<file path="config.mk">
export PLATFORM = asap7
export DESIGN_NAME = hazard_control_unit
export DESIGN_NICKNAME = d
export VERILOG_FILES = /design/src/rtl/riscv_pipe_pkg.sv /design/src/rtl/sat_counter.sv /design/src/rtl/hazard_control_unit.sv
export SDC_FILE = /design/constraint.sdc
export NUM_CORES = 1
export LEC_CHECK = 0
export BUFFER_PORTS_ARGS = -buffer_cell BUFx4_ASAP7_75t_R
export CAP_MARGIN = 20
export CORE_MARGIN = 1
export CORE_UTILIZATION = 57
export CORNER = BC
export CTS_BUF_LIST = BUFx2_ASAP7_75t_R
export DETAILED_ROUTE_END_ITERATION = 12
export GPL_TIMING_DRIVEN = 0
export MAX_ROUTING_LAYER = M5
export PLACE_DENSITY_LB_ADDON = 0.1
export RECOVER_POWER = 100
export SLEW_MARGIN = 10
export SYNTH_ARGS = -nofsm -noshare
export SYNTH_HDL_FRONTEND = slang
export SYNTH_HIERARCHICAL = 1
export SYNTH_MINIMUM_KEEP_SIZE = 0
export SYNTH_SLANG_ARGS = --single-unit
</file>
<file path="constraint.sdc">
# times in ps, capacitances in fF
create_clock -name clock -period 295 [get_ports clock]
set_input_delay 14.75 -clock clock [delete_from_list [all_inputs] [get_ports clock]]
set_output_delay 14.75 -clock clock [all_outputs]
set_load 2 [all_outputs]
</file>
<file path="src/rtl/riscv_pipe_pkg.sv">
// Shared pipeline definitions: hazard-unit state encoding, register-index width
// and the instruction word used to fill flushed pipeline slots.
package riscv_pipe_pkg;

  localparam int unsigned REG_ADDR_W = 5;

  // addi x0, x0, 0
  localparam logic [31:0] NOP_INSN = 32'h0000_0013;

  typedef enum logic [1:0] {
    RUN,
    LU_BUBBLE,
    FLUSH,
    MEM_WAIT
  } hz_state_t;

endpackage

</file>
<file path="src/rtl/sat_counter.sv">
// Saturating up-counter: counts qualifying cycles, holds at all-ones.
module sat_counter #(
  parameter int unsigned CNT_W = 16
) (
  input  logic             clock,
  input  logic             reset,
  input  logic             inc,
  output logic [CNT_W-1:0] count
);

  // Increment on request until the all-ones value is reached, then hold.
  always_ff @(posedge clock or posedge reset) begin
    if (reset) begin
      count <= '0;
    end else if (inc && (count != '1)) begin
      count <= count + CNT_W'(1);
    end
  end

endmodule

</file>
<file path="src/rtl/hazard_control_unit.sv">
// Pipeline hazard controller: generates STALL/DUMP controls for the
// Fetch/Decode and Decode/Execute registers from load-use, taken-branch and
// data-memory-wait conditions, and keeps saturating stall/flush counters.
module hazard_control_unit #(
  parameter int unsigned REG_ADDR_W   = riscv_pipe_pkg::REG_ADDR_W,
  parameter int unsigned FLUSH_CYCLES = 2,
  parameter int unsigned CNT_W        = 16
) (
  input  logic                  clock,
  input  logic                  reset,
  input  logic [REG_ADDR_W-1:0] rs1_Decode,
  input  logic [REG_ADDR_W-1:0] rs2_Decode,
  input  logic                  use_rs1,
  input  logic                  use_rs2,
  input  logic [REG_ADDR_W-1:0] rd_Execute,
  input  logic                  mem_read_Execute,
  input  logic                  branch_taken,
  input  logic                  mem_busy,
  output logic                  STALL_Fetch,
  output logic                  STALL_Decode,
  output logic                  DUMP_Fetch_Decode,
  output logic                  DUMP_Decode_Execute,
  output logic                  pc_write_en,
  output logic                  pc_redirect,
  output logic [CNT_W-1:0]      stall_count,
  output logic [CNT_W-1:0]      flush_count
);

  import riscv_pipe_pkg::*;

  localparam int unsigned FCNT_W = (FLUSH_CYCLES > 1) ? $clog2(FLUSH_CYCLES) : 1;
  localparam logic [FCNT_W-1:0] FCNT_LOAD = FCNT_W'(FLUSH_CYCLES - 1);

  hz_state_t         state, state_next;
  hz_state_t         saved, saved_next;
  logic [FCNT_W-1:0] fcnt, fcnt_next;
  logic              load_use;
  logic              branch_event;

  assign load_use = mem_read_Execute && (rd_Execute != '0) &&
                    ((use_rs1 && (rs1_Decode == rd_Execute)) ||
                     (use_rs2 && (rs2_Decode == rd_Execute)));

  // State, saved return state and remaining flush cycles.
  always_ff @(posedge clock or posedge reset) begin
    if (reset) begin
      state <= RUN;
      saved <= RUN;
      fcnt  <= '0;
    end else begin
      state <= state_next;
      saved <= saved_next;
      fcnt  <= fcnt_next;
    end
  end

  // Next state and 0-latency controls; reset forces both pipeline registers to NOP.
  always_comb begin
    state_next          = state;
    saved_next          = saved;
    fcnt_next           = fcnt;
    STALL_Fetch         = 1'b0;
    STALL_Decode        = 1'b0;
    DUMP_Fetch_Decode   = 1'b0;
    DUMP_Decode_Execute = 1'b0;
    pc_redirect         = 1'b0;
    branch_event        = 1'b0;

    case (state)
      RUN: begin
        if (mem_busy) begin
          STALL_Fetch  = 1'b1;
          STALL_Decode = 1'b1;
          saved_next   = RUN;
          state_next   = MEM_WAIT;
        end else if (branch_taken) begin
          DUMP_Fetch_Decode   = 1'b1;
          DUMP_Decode_Execute = 1'b1;
          pc_redirect         = 1'b1;
          branch_event        = 1'b1;
          if (FLUSH_CYCLES > 1) begin
            fcnt_next  = FCNT_LOAD;
            state_next = FLUSH;
          end
        end else if (load_use) begin
          STALL_Fetch         = 1'b1;
          DUMP_Decode_Execute = 1'b1;
          state_next          = LU_BUBBLE;
        end
      end

      LU_BUBBLE: begin
        if (mem_busy) begin
          STALL_Fetch  = 1'b1;
          STALL_Decode = 1'b1;
          saved_next   = LU_BUBBLE;
          state_next   = MEM_WAIT;
        end else begin
          state_next = RUN;
        end
      end

      FLUSH: begin
        if (mem_busy) begin
          STALL_Fetch  = 1'b1;
          STALL_Decode = 1'b1;
          saved_next   = FLUSH;
          state_next   = MEM_WAIT;
        end else begin
          DUMP_Fetch_Decode = 1'b1;
          fcnt_next         = fcnt - FCNT_W'(1);
          if (fcnt == FCNT_W'(1)) begin
            state_next = RUN;
          end
        end
      end

      MEM_WAIT: begin
        STALL_Fetch  = 1'b1;
        STALL_Decode = 1'b1;
        if (!mem_busy) begin
          state_next = saved;
        end
      end

      default: state_next = RUN;
    endcase

    if (reset) begin
      STALL_Fetch         = 1'b0;
      STALL_Decode        = 1'b0;
      DUMP_Fetch_Decode   = 1'b1;
      DUMP_Decode_Execute = 1'b1;
      pc_redirect         = 1'b0;
      branch_event        = 1'b0;
    end
  end

  assign pc_write_en = ~STALL_Fetch & ~reset;

  sat_counter #(.CNT_W(CNT_W)) u_stall_count (
    .clock (clock),
    .reset (reset),
    .inc   (STALL_Fetch),
    .count (stall_count)
  );

  sat_counter #(.CNT_W(CNT_W)) u_flush_count (
    .clock (clock),
    .reset (reset),
    .inc   (branch_event),
    .count (flush_count)
  );

endmodule

</file>
==> reports/results.ini <==
[global_routing]
grt_usage_pct=10.1
grt_pass1_vias=2339
overflow=0
grt_pass1_wl_um=999
grt_max_degree=17

[sta]
fin_tns_setup_ps=0
tightest_slew_ps=97.6
maxSlewViolCount=0
whs_ps=1.29
setup_viol=0
max-slew-margin-rel_pct=69.5
grt_setup_unrepaired=false
fin_crit_ps=266
fin_ws_ps=28.9
clock_skew_ps=3.92
fin_crit_sh_pct=90.2
hold_viol=0
clock.fmax_mhz=3760

[clock_tree]
cts.sinks=37
numCtsBuffers=5
clockRootBuffer=BUFx2
cts_tree=done
clock_latency_ps=39
cts_setup_buffers=0
htreeDepth=2
ctsResizeCount=0
cts_max_path_buffers=2
cts.clk_slew.worst_paths_ps=27

[logic_synthesis]
avgSynthCellArea_um2=0.140
yosys.area.top_type_share_pct=40.8
synth.yosys.warnings=34
syn_inst=246
synthArstFlopShare_pct=100
synth_cell_type_count=29
ys.flop_type=DFFASRHQNx1
syn_area_um2=34.4
seq_area_frac_synth_pct=40.8
synth_top_cell_by_area=DFFASRHQNx1
synth-seq-cells=37
synthTopCellsByArea=DFFASRHQNx1 (41%), XNOR2x2 (13%), INVx1 (5.9%)

[route]
wire_per_inst_um=1.48
via_count=2466
ant_nets=0
via_per_inst=6.10
wl_um=597
remaining_drc_errors=0
firstDrtPassIters=3
dr.first_iter.drc_count=41

[placed_design]
dp_hpwl_um=487
place_congestion=0.590
placed_area_um2=43.4
place_worst_setup_slack_ps=29.9
port_buffers=58

[setup_path]
slowest_delay_ps=42
crit_path_frequent_cell=INVx1
crit_slowest_cell=DFFASRHQNx1
cp-start-kind=flop
end_kind=flop
crit_type=reg -> reg
cp_data_arrival_time_ps=291
worstPathMaxFanout=8
worstPathRequired_ps=320
crit_chain=BUFx2 -> INVx1 -> OR3x1 -> INVx1 -> AND3x1 -> INVx1 -> OR3x1 -> OR5x1 -> XNOR2x1

[die]
chipWidth_um=9.76
die_y_um=9.76
die_area_um2=95.3
core_area_um2=58.4
start_util_pct=58.9
rows=28
num_io_pins=60

[power_and_ir_drop]
p_leak_nw=25.5
vdd_ir_drop_max_mv=4.04
power_density_nw_per_um2=19000
power_uw=836

[run_status]
status=finished clean

[cells_and_area]
area_growth_pct=28.3
nNetsFinal=369
diodes=0
drive_gt1_share_pct=42.2
n_fill_cell=296
design_area_um2=44.1

[hold_path]
hold_path.class=in -> async

[run]
maxCapViolCount=0

==> final timing paths <==
path,end,startpoint,slack [ps],depth (start not counted)
worst max-delay path,u_flush_count/count[14],state[0],29,9
worst min-delay path,fcnt,reset,1,3
worst max register to register,u_flush_count/count[14],state[0],29,9
worst min register to register,saved[1],saved[1],40,1
max in group asynchronous,u_stall_count/count[5],reset,259,3
min in group clock,saved[1],mem_busy,9,4
==> report_power, final <==
part | switching [mW] | leakage, nW | total, mW | internal [mW]
Sequential | 0.0574 | 4.31 | 0.308 | 0.251
Combinational | 0.190 | 20.9 | 0.435 | 0.245
Clock | 0.0636 | 0.342 | 0.0938 | 0.0303
==> worst max-delay path: cells and delay by family (launching register included) <==
family	cells	cell delay, ps
xor+xnor	1	11
flops	1	42
simple gates	4	127
buf+inv	4	71
==> cells by family after synthesis <==
logic type	synth area share [%]
simple gates	25.3
buf+inv	7.42
flops	40.8
xor+xnor	16.1
compound gates	9.93
other cells	0.382
==> synthesized netlist by cell type, types with 6 or more instances <==
library cell  number
OR4x1             13
INVx1             46
OR3x1             11
OA211x2            6
OA21x2            13
AND3x1             9
OR5x1              8
DFFASRHQNx1       37
XNOR2x2           28
OR3x2              7
OR2x2             10
NOR2x1            12
XNOR2x1            6
==> cells in the final DEF (no fill, tap or decap), types with 5 or more instances in the layout <==
| cell | n |
|---|---|
| AND3x1 | 9 |
| AO21x1 | 5 |
| BUFx2 | 11 |
| BUFx4 | 58 |
| DFFASRHQNx1 | 37 |
| INVx1 | 46 |
| NOR2x1 | 12 |
| OA211x2 | 6 |
| OA21x2 | 13 |
| OR2x2 | 10 |
| OR3x1 | 11 |
| OR3x2 | 7 |
| OR4x1 | 13 |
| OR5x1 | 8 |
| TIEHIx1 | 37 |
| XNOR2x1 | 6 |
| XNOR2x2 | 28 |
==> metrics by stage <==
stage / util (%) / cells
floorplan: - / 280
global placement: 74.4 / 394
detailed placement: 74.4 / 394
CTS: 75.6 / 404
global route: 75.5 / 404
finish: 75.5 / 404
==> final cells by class <==
cell class | count | area [µm²] | share of cell area [%]
buffer | 5 | 0.510 | 1.16
clock buffer | 6 | 0.437 | 0.992
clock inverter | 2 | 0.131 | 0.298
inverter | 46 | 2.01 | 4.57
multi-input combinational | 155 | 17.6 | 40.0
sequential | 37 | 14.0 | 31.8
tap | 56 | 1.63 | 3.70
tie | 37 | 1.62 | 3.67
timing repair buffer | 60 | 6.07 | 13.8
==> layer usage <==
layer / vias up / routed length (µm) / track usage [%]
M7: - / 0 / -
M6: 0 / 0 / -
M5: 0 / 22 / 2.59
M4: 32 / 48 / 2.36
M3: 137 / 296 / 15.5
M2: 1321 / 229 / 17.4
M1: 976 / - / -
==> flip-flops by register name (all words and copies together), names as in the netlist <==
signal               cells
u_flush_count/count     16
u_stall_count/count     16
saved                    2
state                    2
fcnt                     1
==> timing repair <==
item                                    4_1_cts  5_1_grt
hold buffers                                  2        0
hold endpoints to repair                      8        0
endpoints found under the setup margin        0        0
No activity file was read; power rests on OpenSTA's default activity.
